===== src/rtl/debug_reg_pkg.sv =====
// Shared definitions for the AXI4-Lite debug register bank: byte offsets of the register map,
// AXI response codes, CTRL field positions and the handshake FSM encodings.
package debug_reg_pkg;

    localparam int OFF_ID       = 'h00;
    localparam int OFF_VER      = 'h04;
    localparam int OFF_CTRL     = 'h08;
    localparam int OFF_STICKY   = 'h0C;
    localparam int OFF_RAW      = 'h10;
    localparam int OFF_CNT      = 'h14;
    localparam int OFF_SCRATCH0 = 'h20;

    localparam logic [1:0] RESP_OKAY   = 2'b00;
    localparam logic [1:0] RESP_SLVERR = 2'b10;

    localparam int CTRL_SFT_RST_BIT = 0;

    localparam logic [2:0] WS_IDLE    = 3'd0;
    localparam logic [2:0] WS_HAVE_AW = 3'd1;
    localparam logic [2:0] WS_HAVE_W  = 3'd2;
    localparam logic [2:0] WS_COMMIT  = 3'd3;
    localparam logic [2:0] WS_RESP    = 3'd4;

    localparam logic RS_IDLE = 1'b0;
    localparam logic RS_RESP = 1'b1;

    typedef enum logic [2:0] {
        SEL_ID,
        SEL_VER,
        SEL_CTRL,
        SEL_STICKY,
        SEL_RAW,
        SEL_CNT,
        SEL_SCRATCH,
        SEL_NONE
    } reg_sel_t;

endpackage


===== src/rtl/sft_rst_pulse_gen.sv =====
// Retriggerable soft-reset pulse: a load (re)arms the down-counter and the registered output
// stays high for exactly RST_CYCLES cycles after the most recent load.
module sft_rst_pulse_gen #(
    parameter int RST_CYCLES = 16
) (
    input  logic i_clk,
    input  logic i_rst,
    input  logic i_load,
    output logic o_sft_rst
);

    localparam int CNT_W = $clog2(RST_CYCLES + 1);

    logic [CNT_W-1:0] r_cnt;
    logic             r_sft_rst;

    // Output is registered, so it looks one count ahead: it drops on the edge where r_cnt reaches 0.
    always_ff @(posedge i_clk or posedge i_rst) begin
        if (i_rst) begin
            r_cnt     <= '0;
            r_sft_rst <= 1'b0;
        end else if (i_load) begin
            r_cnt     <= CNT_W'(RST_CYCLES);
            r_sft_rst <= 1'b1;
        end else begin
            if (r_cnt != '0) begin
                r_cnt <= r_cnt - CNT_W'(1);
            end
            r_sft_rst <= (r_cnt > CNT_W'(1));
        end
    end

    assign o_sft_rst = r_sft_rst;

endmodule


===== src/rtl/debug_reg_bank.sv =====
// AXI4-Lite debug register bank: ID/version, W1C sticky events, raw status, soft-reset pulse
// with saturating trigger counter, and byte-strobed scratch registers.
module debug_reg_bank
    import debug_reg_pkg::*;
#(
    parameter int          ADDR_W     = 12,
    parameter int          N_STATUS   = 4,
    parameter int          N_SCRATCH  = 4,
    parameter logic [31:0] ID_VALUE   = 32'h0123_4567,
    parameter logic [31:0] VER_VALUE  = 32'h89ab_cdef,
    parameter int          RST_CYCLES = 16
) (
    input  logic                axi_clk,
    input  logic                axi_rst,
    input  logic                s_axi_lite_awvalid,
    input  logic [ADDR_W-1:0]   s_axi_lite_awaddr,
    output logic                s_axi_lite_awready,
    input  logic                s_axi_lite_wvalid,
    input  logic [31:0]         s_axi_lite_wdata,
    input  logic [3:0]          s_axi_lite_wstrb,
    output logic                s_axi_lite_wready,
    output logic                s_axi_lite_bvalid,
    output logic [1:0]          s_axi_lite_bresp,
    input  logic                s_axi_lite_bready,
    input  logic                s_axi_lite_arvalid,
    input  logic [ADDR_W-1:0]   s_axi_lite_araddr,
    output logic                s_axi_lite_arready,
    output logic                s_axi_lite_rvalid,
    output logic [31:0]         s_axi_lite_rdata,
    output logic [1:0]          s_axi_lite_rresp,
    input  logic                s_axi_lite_rready,
    input  logic [N_STATUS-1:0] sts_evt_i,
    input  logic [N_STATUS-1:0] sts_raw_i,
    output logic                sft_rst
);

    localparam int WIDX_W = ADDR_W - 2;
    localparam int SIDX_W = (N_SCRATCH > 1) ? $clog2(N_SCRATCH) : 1;

    logic [2:0]          r_wstate;
    logic                r_rstate;
    logic [WIDX_W-1:0]   r_awidx;
    logic [31:0]         r_wdata;
    logic [3:0]          r_wstrb;
    logic [1:0]          r_bresp;
    logic [1:0]          r_rresp;
    logic [31:0]         r_rdata;
    logic [N_STATUS-1:0] r_sticky;
    logic [31:0]         r_scratch [N_SCRATCH];
    logic [31:0]         r_sft_cnt;

    logic [WIDX_W-1:0]   w_aridx;
    logic [WIDX_W-1:0]   w_rd_off;
    logic [WIDX_W-1:0]   w_wr_off;
    logic [SIDX_W-1:0]   w_rd_sidx;
    logic [SIDX_W-1:0]   w_wr_sidx;
    reg_sel_t            w_rd_sel;
    reg_sel_t            w_wr_sel;
    logic [31:0]         w_rd_data;
    logic                w_commit;
    logic                w_trigger;
    logic [N_STATUS-1:0] w_sticky_clr;
    logic                w_unused;

    function automatic reg_sel_t decode(input logic [WIDX_W-1:0] idx);
        reg_sel_t sel;
        sel = SEL_NONE;
        if (idx == WIDX_W'(OFF_ID / 4))          sel = SEL_ID;
        else if (idx == WIDX_W'(OFF_VER / 4))    sel = SEL_VER;
        else if (idx == WIDX_W'(OFF_CTRL / 4))   sel = SEL_CTRL;
        else if (idx == WIDX_W'(OFF_STICKY / 4)) sel = SEL_STICKY;
        else if (idx == WIDX_W'(OFF_RAW / 4))    sel = SEL_RAW;
        else if (idx == WIDX_W'(OFF_CNT / 4))    sel = SEL_CNT;
        else if (idx >= WIDX_W'(OFF_SCRATCH0 / 4) &&
                 idx <  WIDX_W'(OFF_SCRATCH0 / 4 + N_SCRATCH)) sel = SEL_SCRATCH;
        return sel;
    endfunction

    assign w_aridx   = s_axi_lite_araddr[ADDR_W-1:2];
    assign w_rd_sel  = decode(w_aridx);
    assign w_wr_sel  = decode(r_awidx);
    assign w_rd_off  = w_aridx - WIDX_W'(OFF_SCRATCH0 / 4);
    assign w_wr_off  = r_awidx - WIDX_W'(OFF_SCRATCH0 / 4);
    assign w_rd_sidx = w_rd_off[SIDX_W-1:0];
    assign w_wr_sidx = w_wr_off[SIDX_W-1:0];

    assign w_commit     = (r_wstate == WS_COMMIT);
    assign w_trigger    = w_commit && (w_wr_sel == SEL_CTRL) && r_wdata[CTRL_SFT_RST_BIT];
    assign w_sticky_clr = (w_commit && w_wr_sel == SEL_STICKY) ? r_wdata[N_STATUS-1:0] : '0;

    always_comb begin
        w_rd_data = '0;
        case (w_rd_sel)
            SEL_ID:      w_rd_data = ID_VALUE;
            SEL_VER:     w_rd_data = VER_VALUE;
            SEL_STICKY:  w_rd_data[N_STATUS-1:0] = r_sticky;
            SEL_RAW:     w_rd_data[N_STATUS-1:0] = sts_raw_i;
            SEL_CNT:     w_rd_data = r_sft_cnt;
            SEL_SCRATCH: w_rd_data = r_scratch[w_rd_sidx];
            default:     w_rd_data = '0;
        endcase
    end

    // Write channel: AW and W latch independently; the register commit happens in WS_COMMIT.
    always_ff @(posedge axi_clk or posedge axi_rst) begin
        if (axi_rst) begin
            r_wstate <= WS_IDLE;
            r_awidx  <= '0;
            r_wdata  <= '0;
            r_wstrb  <= '0;
            r_bresp  <= RESP_OKAY;
        end else begin
            case (r_wstate)
                WS_IDLE: begin
                    if (s_axi_lite_awvalid) r_awidx <= s_axi_lite_awaddr[ADDR_W-1:2];
                    if (s_axi_lite_wvalid) begin
                        r_wdata <= s_axi_lite_wdata;
                        r_wstrb <= s_axi_lite_wstrb;
                    end
                    if (s_axi_lite_awvalid && s_axi_lite_wvalid) r_wstate <= WS_COMMIT;
                    else if (s_axi_lite_awvalid)                 r_wstate <= WS_HAVE_AW;
                    else if (s_axi_lite_wvalid)                  r_wstate <= WS_HAVE_W;
                end
                WS_HAVE_AW: begin
                    if (s_axi_lite_wvalid) begin
                        r_wdata  <= s_axi_lite_wdata;
                        r_wstrb  <= s_axi_lite_wstrb;
                        r_wstate <= WS_COMMIT;
                    end
                end
                WS_HAVE_W: begin
                    if (s_axi_lite_awvalid) begin
                        r_awidx  <= s_axi_lite_awaddr[ADDR_W-1:2];
                        r_wstate <= WS_COMMIT;
                    end
                end
                WS_COMMIT: begin
                    r_bresp  <= (w_wr_sel == SEL_NONE) ? RESP_SLVERR : RESP_OKAY;
                    r_wstate <= WS_RESP;
                end
                WS_RESP: begin
                    if (s_axi_lite_bready) r_wstate <= WS_IDLE;
                end
                default: r_wstate <= WS_IDLE;
            endcase
        end
    end

    always_ff @(posedge axi_clk or posedge axi_rst) begin
        if (axi_rst) begin
            r_rstate <= RS_IDLE;
            r_rdata  <= '0;
            r_rresp  <= RESP_OKAY;
        end else begin
            case (r_rstate)
                RS_IDLE: begin
                    if (s_axi_lite_arvalid) begin
                        r_rdata  <= w_rd_data;
                        r_rresp  <= (w_rd_sel == SEL_NONE) ? RESP_SLVERR : RESP_OKAY;
                        r_rstate <= RS_RESP;
                    end
                end
                default: begin
                    if (s_axi_lite_rready) r_rstate <= RS_IDLE;
                end
            endcase
        end
    end

    // Event set is OR-ed in after the W1C mask so a same-cycle event survives a clear.
    always_ff @(posedge axi_clk or posedge axi_rst) begin
        if (axi_rst) begin
            r_sticky  <= '0;
            r_sft_cnt <= '0;
            for (int i = 0; i < N_SCRATCH; i++) r_scratch[i] <= '0;
        end else begin
            r_sticky <= (r_sticky & ~w_sticky_clr) | sts_evt_i;
            if (w_trigger && r_sft_cnt != 32'hFFFF_FFFF) r_sft_cnt <= r_sft_cnt + 32'd1;
            if (w_commit && w_wr_sel == SEL_SCRATCH) begin
                for (int b = 0; b < 4; b++) begin
                    if (r_wstrb[b]) r_scratch[w_wr_sidx][8*b +: 8] <= r_wdata[8*b +: 8];
                end
            end
        end
    end

    sft_rst_pulse_gen #(
        .RST_CYCLES (RST_CYCLES)
    ) u_pulse (
        .i_clk     (axi_clk),
        .i_rst     (axi_rst),
        .i_load    (w_trigger),
        .o_sft_rst (sft_rst)
    );

    assign s_axi_lite_awready = (r_wstate == WS_IDLE) || (r_wstate == WS_HAVE_W);
    assign s_axi_lite_wready  = (r_wstate == WS_IDLE) || (r_wstate == WS_HAVE_AW);
    assign s_axi_lite_bvalid  = (r_wstate == WS_RESP);
    assign s_axi_lite_bresp   = r_bresp;
    assign s_axi_lite_arready = (r_rstate == RS_IDLE);
    assign s_axi_lite_rvalid  = (r_rstate == RS_RESP);
    assign s_axi_lite_rdata   = r_rdata;
    assign s_axi_lite_rresp   = r_rresp;

    assign w_unused = ^{s_axi_lite_awaddr[1:0], s_axi_lite_araddr[1:0], w_rd_off, w_wr_off};

endmodule

===== config.mk =====
export PLATFORM = asap7
export DESIGN_NAME = debug_reg_bank
export DESIGN_NICKNAME = d
export VERILOG_FILES = /design/src/rtl/debug_reg_pkg.sv /design/src/rtl/sft_rst_pulse_gen.sv /design/src/rtl/debug_reg_bank.sv
export SDC_FILE = /design/constraint.sdc
export NUM_CORES = 1
export LEC_CHECK = 0
export BUFFER_PORTS_ARGS = -buffer_cell BUFx2_ASAP7_75t_R
export CORE_ASPECT_RATIO = 1.1
export CORE_MARGIN = 3
export CORE_UTILIZATION = 36
export CORNER = BC
export DETAILED_ROUTE_END_ITERATION = 8
export PLACE_DENSITY_LB_ADDON = 0.12
export SLEW_MARGIN = 20
export SYNTH_ARGS = -nofsm -noshare
export SYNTH_HDL_FRONTEND = slang
export SYNTH_SLANG_ARGS = --single-unit

===== constraint.sdc =====
# times in ps, capacitances in fF
create_clock -name axi_clk -period 600 [get_ports axi_clk]
set_input_delay 90 -clock axi_clk [delete_from_list [all_inputs] [get_ports axi_clk]]
set_output_delay 90 -clock axi_clk [all_outputs]
set_load 2 [all_outputs]

==> impl_metrics.ini, run 1 <==
[clocking]
htree_levels = 1
cts_made_buffers = 16
cts_resized = 0
ctsLongestPathBuffers = 3
clk_latency_ps = 66
postCtsSetupBuffers = 0
postCtsHoldBufs = 0
root_buffer = BUFx8
cts_sinks = 254
clk_pin_slew_ps = 15
tritoncts = done

[cells_and_area]
final_cell_mix = 254 x DFFASRHQNx1, 254 x TIEHIx1, 152 x NAND2x1, 152 x OA21x2, 150 x INVx1
fillers = 2640
drive_above_1_share_pct = 28.6
seq_area_um2 = 96.3
diodes = 0
multi_input_area_um2 = 79.9
nets = 1647
area_delta_synth_final_pct = 14.0

[pwr]
combPwrFrac_pct = 25.7
peakVddDrop_v = 0.00416
clkPwrFrac_pct = 32.0
p_sw_share_pct = 34.9
p_sw_w = 0.000578
p_per_area_nw_per_um2 = 7720
seqPwrFrac_pct = 42.4
p_leak_nw = 103
p_int_w = 0.00108
power_w = 0.00166

[sta]
setup_tns_ps = 0
whs_ps = 34.6
setup_ws_ps = 296
fin_crit_ps = 304
tightest_slew_ps = 246
hold_viol_final = 0
rsz0062_at_grt = false
maxSlewViolCount = 0
fmax_mhz = 3280
clock_skew_ps = 7.18
finalSetupViolCount = 0
finalCritPeriodShare_pct = 50.7
relSlewSlack_pct = 23.2

[synth]
synth-seq-cells = 254
postSynthCellCount = 1256
syn_area_um2 = 188
ys_warn_count = 1
synth_flop_cell = DFFASRHQNx1
ys_seq_area_share_pct = 51.1
ys_types = 34
synth_area_per_cell_um2 = 0.150
async_flop_share_pct = 100

[floorplanning]
rows = 87
die_w_um = 27.8
start_util_pct = 36.8
die_h_um = 30.0
die_area_um2 = 834
core_area_um2 = 511
pin_count = 117

[detailed_routing]
wl_m4_um = 338
firstDrtPassIters = 4
via_per_inst = 6.93
initialDrtViolationCount = 281
wl_per_cell_um = 2.38
num_vias = 12200
wirelength_m2_um = 1770
dr_wl_m3_um = 1900
wl_um = 4190
drc_errors = 0
drtAntennaViolNets = 0

[setup_path]
worstPathRequired_ps = 657
end_kind = register
worstSetupPathType = input pin to register
ff2ff_path_depth = 5
start_kind = input pin
r2r_setup_slack_ps = 328
endpoint = s_axi_lite_rdata[27]
reg2reg_from = r_awidx[1]
cp_data_arrival_time_ps = 361
startpoint = s_axi_lite_araddr[2]
crit_fanout = 36
regToRegEndpoint = r_sft_cnt[27]

[placed_design]
hpwl_um = 2950
numPortBuffers = 110
place_congestion = 0.548
post-place-ws_ps = 235

[global_routing]
grt_max_degree = 103
first_global_vias = 10600
grt_pass1_wl_um = 6270
grt.overflow.total = 0
grt_usage_pct = 5.86

[hold_path]
hp-class = input pin to register

[run]
max-cap-violations = 0

[run_status]
status = completed
-- cell families after synthesis --
kind of cell | synth area share, %
xor gates and xnor gates | 2.59
buffers and inverters | 6.39
other | 0.0465
AOI/OAI and AO/OA | 21.0
DFF | 51.1
and+or+nand+nor | 18.9
-- registers in the layout, indices dropped and copies added, names as in the netlist, 3 cells and up --
signal and count:
r_wstrb 4, r_sticky 4, r_scratch 128, r_wstate 3
r_awidx 10, s_axi_lite_rdata 32, r_sft_cnt 32, r_wdata 32
u_pulse.r_cnt 5
-- Yosys cell counts, types with 2 or more instances --
library cell | number | area, um2
INVx1 | 151 | 6.60
OA211x2 | 36 | 4.20
XNOR2x2 | 13 | 2.08
BUFx3 | 8 | 0.700
OR4x1 | 20 | 2.04
NOR3x1 | 7 | 1.12
OA21x2 | 152 | 15.5
XNOR2x1 | 15 | 2.62
OR5x1 | 22 | 2.57
DFFASRHQNx1 | 254 | 96.3
AO21x1 | 74 | 6.47
AND4x2 | 2 | 0.233
AO221x1 | 28 | 4.08
BUFx2 | 62 | 4.52
NAND2x1 | 153 | 13.4
AND3x1 | 3 | 0.262
AND2x2 | 84 | 7.35
AOI21x1 | 65 | 7.58
OA22x2 | 3 | 0.437
OR2x2 | 13 | 1.14
OAI21x1 | 9 | 1.05
AND5x1 | 15 | 1.75
NOR2x1 | 34 | 2.97
OR3x1 | 23 | 2.01
-- critical path: stages --
cell and delay [ps]:
BUFx2 48, INVx1 59, BUFx3 42, OA211x2 41, AO21x1 22, AO221x1 23
OA21x2 14
-- metrics by stage --
stage / util, % / cells / instance area, um2
after floorplan: - / 1510 / 199
after global placement: 40.7 / 1728 / 208
after detailed placement: 40.7 / 1728 / 208
after CTS: 42.0 / 1756 / 215
after global routing: 42.0 / 1756 / 215
final: 42.0 / 1756 / 215
-- routing by layer --
layer / vias to the layer above / track usage, % / share of wire, %
M1: 4560 / - / -
M2: 7017 / 14.3 / 42
M3: 462 / 10.8 / 45
M4: 121 / 1.83 / 8.1
M5: 10 / 1.72 / 4.1
M6: 0 / 0 / 0
M7: - / 0 / 0
-- power by group through the flow --
stage | Clock [W] | Sequential [W] | Combinational, W
CTS | 0.000539 | 0.000705 | 0.000430
global placement | 0 | 0.000715 | 0.000427
floorplan | 0 | 0.000687 | 0.000371
finish | 0.000530 | 0.000702 | 0.000425
global route | 0.000557 | 0.000711 | 0.000450
detailed placement | 0 | 0.000715 | 0.000429
-- cell type report --
| type | count | share of cell area (%) |
|---|---|---|
| sequential | 254 | 44.9 |
| multi-input combinational | 777 | 37.2 |
| tie | 256 | 5.22 |
| timing repair buffer | 115 | 4.03 |
| inverter | 152 | 3.12 |
| clock buffer | 24 | 2.89 |
| tap | 174 | 2.36 |
| clock inverter | 4 | 0.272 |
-- how the worst min path moves through the flow --
stage,start,to,slack (ps),cells past startpoint
finish,sts_evt_i[3],r_sticky[3],35,2
global route,s_axi_lite_wdata[11],r_wdata[11],31,2
CTS,s_axi_lite_wdata[29],r_wdata[29],31,2
detailed placement,r_scratch[94],r_scratch[94],39,1
global placement,r_scratch[94],r_scratch[94],39,1
floorplan,r_scratch[94],r_scratch[94],38,1
Power figures use the tool's default switching activity.
==> run 2: changes to the inputs <==
- clock period: 600 -> 310 ps (I/O delays scaled with it)
==> run 2 against run 1 <==
Clock power rose by 82%. Clock skew fell by 0.82 ps. First-iteration DRC count rose by 16%. Power rose by 91%. Setup slack got worse by 240 ps. Global-route usage rose by 0.084 points. Final area rose by 2.4%. Die area did not move. Flip-flop and latch count did not move. Sequential power rose by 94%. Count of clock-buffer cells in the layout fell by 2. Routed wire length rose by 0.74%. Critical path type is now register to register. Largest cell class unchanged.
==> impl_metrics.ini, run 2 (synthesis gave the netlist of run 1 again) <==
[clocking]
clk_latency_ps = 66
clk_pin_slew_ps = 12
htree_levels = 1
postCtsHoldBufs = 53
cts_made_buffers = 16
ctsLongestPathBuffers = 3
cts_resized = 0
postCtsSetupBuffers = 0
root_buffer = BUFx8
tritoncts = done
cts_sinks = 254

[detailed_routing]
num_vias = 12600
drtAntennaViolNets = 0
wl_um = 4220
wl_per_cell_um = 2.31
firstDrtPassIters = 4
via_per_inst = 6.91
drc_errors = 0
initialDrtViolationCount = 326

[sta]
clock_skew_ps = 6.37
setup_tns_ps = 0
maxSlewViolCount = 0
fmax_mhz = 4000
fin_crit_ps = 250
hold_viol_final = 0
tightest_slew_ps = 165
rsz0062_at_grt = false
finalSetupViolCount = 0
finalCritPeriodShare_pct = 80.7
relSlewSlack_pct = 48.4

[floorplanning]
die_area_um2 = 834
die_h_um = 30.0
core_area_um2 = 511
start_util_pct = 36.8
die_w_um = 27.8
pin_count = 117
rows = 87

[cells_and_area]
fillers = 2642
seq_area_um2 = 96.3
nets = 1718
largest_reg_flops = 128
diodes = 0
final_cell_mix = 254 x DFFASRHQNx1, 254 x TIEHIx1, 163 x BUFx2, 152 x NAND2x1, 152 x OA21x2
drive_above_1_share_pct = 31.5
multi_input_area_um2 = 79.9
regMostFlops = r_scratch
area_delta_synth_final_pct = 16.7

[global_routing]
first_global_vias = 11200
grt_max_degree = 79
grt.overflow.total = 0
grt_pass1_wl_um = 6370
grt_usage_pct = 5.94

[setup_path]
slowest_delay_ps = 65
r2r_setup_slack_ps = 60
end_kind = register
regToRegEndpoint = r_sft_cnt[29]
crit_top_cell = OR5x1
cp.depth = 5
path_delay_family = simple AND/OR/NAND/NOR gates
critPathBufInv = 1
cp_cell_sequence = INVx2 > NAND2x1 > OR5x1 > OR5x1 > XNOR2x2
worstSetupPathType = register to register
slowest_stage = OR5x1
ff2ff_path_depth = 5
crit_fanout = 11
start_kind = register
worstPathRequired_ps = 359
reg2reg_from = r_awidx[1]
cp_data_arrival_time_ps = 299

[pwr]
p_leak_nw = 106
p_per_area_nw_per_um2 = 14400
peakVddDrop_v = 0.00922
power_w = 0.00317

[run]
max-cap-violations = 0

[run_status]
status = completed

[hold_path]
hp-class = input pin to async pin

[placed_design]
hpwl_um = 3080
place_congestion = 0.552
numPortBuffers = 110
run 2: how the worst max path moves through the flow:
stage | slack [ps] | end | from
global route | 50 | r_sft_cnt[28] | r_awidx[1]
finish | 60 | r_sft_cnt[29] | r_awidx[1]
floorplan | 26 | r_awidx[0] | axi_rst
global placement | 65 | r_sft_cnt[24] | r_awidx[1]
CTS | 60 | r_sft_cnt[29] | r_awidx[1]
detailed placement | 63 | r_sft_cnt[24] | r_awidx[1]
run 2: stage by stage:
step	std cells	hold WS (ps)	utilization [%]	worst slack, ps	instance area [um2]
after floorplan	1510	37.5	-	26.0	199
after global placement	1746	38.8	41.0	64.7	210
after detailed placement	1746	39.2	41.0	63.0	210
after CTS	1822	0.920	43.0	60.0	220
after global routing	1822	0.368	43.0	50.2	220
final	1822	0.892	43.0	59.7	220
run 2: layout make-up:
type / count / area share, %
Multi-Input combinational cell: 777 / 36.4
Inverter: 152 / 3.06
Tie cell: 256 / 5.09
Tap cell: 174 / 2.31
Timing Repair Buffer: 186 / 6.54
Clock buffer: 22 / 2.66
Clock inverter: 1 / 0.159
Sequential cell: 254 / 43.8
run 2: per-layer routing:
layer | track usage (%) | up-vias | part of all wire (%) | wire [um]
M5 | 1.70 | 2 | 4.1 | 171
M7 | 0 | - | 0 | 0
M6 | 0 | 0 | 0 | 0
M2 | 14.3 | 7220 | 41 | 1730
M3 | 11.4 | 543 | 47 | 1970
M4 | 1.58 | 118 | 8.3 | 348
M1 | - | 4699 | - | -
run 2: power by group:
part	internal (W)	total [W]	switching, W
combinational	0.000420	0.000848	0.000428
sequential	0.00112	0.00136	0.000238
clock	0.000527	0.000962	0.000435
==> run 3: changes to the inputs <==
- clock period: 310 -> 200 ps (I/O delays scaled with it)
==> run 3 against run 2 <==
The run now ends with negative setup slack unresolved. Maximum frequency rose by 18%. First-iteration DRC count fell by 0.92%. Final area rose by 9.8%. Cell count rose by 11%. Count of clock-buffer cells in the layout rose by 2. Die area did not move. Combinational power rose by 110%. Clock skew fell by 0.12 ps. Flip-flop and latch count did not move. Critical path type unchanged. Critical endpoint is now r_sft_cnt[22].
==> impl_metrics.ini, run 3 (synthesis gave the netlist of run 1 again) <==
[run_status]
status = finished, violations left
failed_checks = negative setup slack

[setup_path]
worstPathRequired_ps = 249
worstSetupPathType = register to register
regToRegEndpoint = r_sft_cnt[22]
r2r_setup_slack_ps = -13
reg2reg_from = r_wstate[0]
critPathBufInv = 1
ff2ff_path_depth = 6
start_kind = register
crit_top_cell = OR5x1
cp_cell_sequence = NOR2x1 > NAND2x1 > OR5x1 > BUFx6f > OR5x1 > XNOR2x1
end_kind = register
crit_fanout = 19
slowest_stage = DFFASRHQNx1
slowest_delay_ps = 46
path_delay_family = simple AND/OR/NAND/NOR gates
cp_data_arrival_time_ps = 261
cp.depth = 6

[cells_and_area]
fillers = 2709
nets = 1924
layout_commonest_cell = BUFx2
largest_reg_flops = 128
area_delta_synth_final_pct = 28.2
regMostFlops = r_scratch
drive_above_1_share_pct = 39.8
final_cell_mix = 267 x BUFx2, 254 x DFFASRHQNx1, 254 x TIEHIx1, 152 x OA21x2, 151 x NAND2x1
diodes = 0
layout.cells.non_filler = 2031

[placed_design]
dp_cells = 1814
place_congestion = 0.559
numPortBuffers = 110
post-place-ws_ps = -14.6
hpwl_um = 3170

[sta]
hold_viol_final = 0
fmax_mhz = 4700
setup_ws_ps = -12.7
relSlewSlack_pct = 67.6
tightest_slew_ps = 104
finalSetupViolCount = 98
fin_crit_ps = 213
rsz0062_at_grt = true
whs_ps = 3.33
finalCritPeriodShare_pct = 106
clock_skew_ps = 6.25
maxSlewViolCount = 0

[run]
max-cap-violations = 0

[hold_path]
hp-start = s_axi_lite_awaddr[10]
min_to = r_awidx[8]
holdPathStages = 4
hp-class = input pin to register

[floorplanning]
start_util_pct = 36.8
die_h_um = 30.0
rows = 87
pin_count = 117
core_area_um2 = 511
die_w_um = 27.8
die_area_um2 = 834

[detailed_routing]
wl_um = 4520
wl_per_cell_um = 2.23
via_per_inst = 6.66
firstDrtPassIters = 4
drc_errors = 0
initialDrtViolationCount = 323
num_vias = 13500
drtAntennaViolNets = 0

[global_routing]
grt_usage_pct = 6.21
grt_max_degree = 52
grt.overflow.total = 0
grt_pass1_wl_um = 6700
first_global_vias = 12100

[clocking]
tritoncts = done
htree_levels = 1
cts_sinks = 254
root_buffer = BUFx8
clk_latency_ps = 67
cts_made_buffers = 16
ctsLongestPathBuffers = 3
clk_pin_slew_ps = 13

[pwr]
peakVddDrop_v = 0.0151
p_per_area_nw_per_um2 = 22700
p_leak_nw = 129
==> run 3: cell types whose count changed in the layout (fill, tap and decap cells not counted), sizes merged <==
cell / delta
BUF: +204
AND5: +3
INV: +1
OR3: +1
==> run 3: per-stage QoR <==
step | utilization, % | power, W | TNS (ps) | cell area [um2]
2_1_floorplan | - | 0.00318 | -124 | 201
4_1_cts | 46.8 | 0.00545 | -307 | 239
3_5_place_dp | 42.7 | 0.00358 | -739 | 218
6_report | 47.2 | 0.00548 | -553 | 241
3_3_place_gp | 42.7 | 0.00357 | -614 | 218
5_1_grt | 47.2 | 0.00568 | -1001 | 241
==> run 3: what timing repair did <==
action                                  CTS  global route
gates resized for setup                  14            10
hold buffers                            159             0
endpoints found under the setup margin  123           136
hold endpoints to repair                 82             0
setup buffers                            18            10
gates cloned                              1             4
pin swaps                                17            19
==> run 3: cell type report <==
| type | count | area [um2] | share of cell area, % |
|---|---|---|---|
| clock buffer | 24 | 6.27 | 2.60 |
| tap | 174 | 5.07 | 2.10 |
| clock inverter | 2 | 0.481 | 0.199 |
| sequential | 254 | 96.3 | 39.9 |
| timing repair buffer | 388 | 32.8 | 13.6 |
| inverter | 152 | 6.74 | 2.79 |
| tie | 256 | 11.2 | 4.64 |
| multi-input combinational | 781 | 82.5 | 34.2 |
==> run 3: how the worst max path moves through the flow <==
| stage | start | to | slack, ps |
|---|---|---|---|
| 2_1_floorplan | r_sft_cnt[0] | r_sft_cnt[2] | -11 |
| 3_3_place_gp | r_awidx[6] | r_sft_cnt[20] | -13 |
| 3_5_place_dp | r_sft_cnt[6] | r_sft_cnt[13] | -15 |
| 4_1_cts | r_awidx[6] | r_sft_cnt[26] | -14 |
| 5_1_grt | r_awidx[6] | r_sft_cnt[8] | -16 |
| 6_report | r_wstate[0] | r_sft_cnt[22] | -13 |
==> run 3: where the power goes <==
part	leakage [nW]	switching, W	internal [W]
logic	95.2	0.000849	0.000963
registers	27.2	0.000332	0.00174
clock network	6.46	0.000711	0.000888
==> run 3: per-layer routing <==
| metal | up-vias | wire length (um) | global-route usage, % |
|---|---|---|---|
| M1 | 5126 | - | - |
| M2 | 7768 | 1870 | 14.8 |
| M3 | 525 | 2140 | 12.1 |
| M4 | 105 | 357 | 1.88 |
| M5 | 4 | 157 | 1.48 |
| M6 | 0 | 0 | 0 |
| M7 | - | 0 | 0 |
==> run 3: worst reg2reg max path, stage by stage (launching register included) <==
cell and delay [ps]:
DFFASRHQNx1 46, NOR2x1 16, NAND2x1 16, OR5x1 44
BUFx6f 24, OR5x1 40, XNOR2x1 10
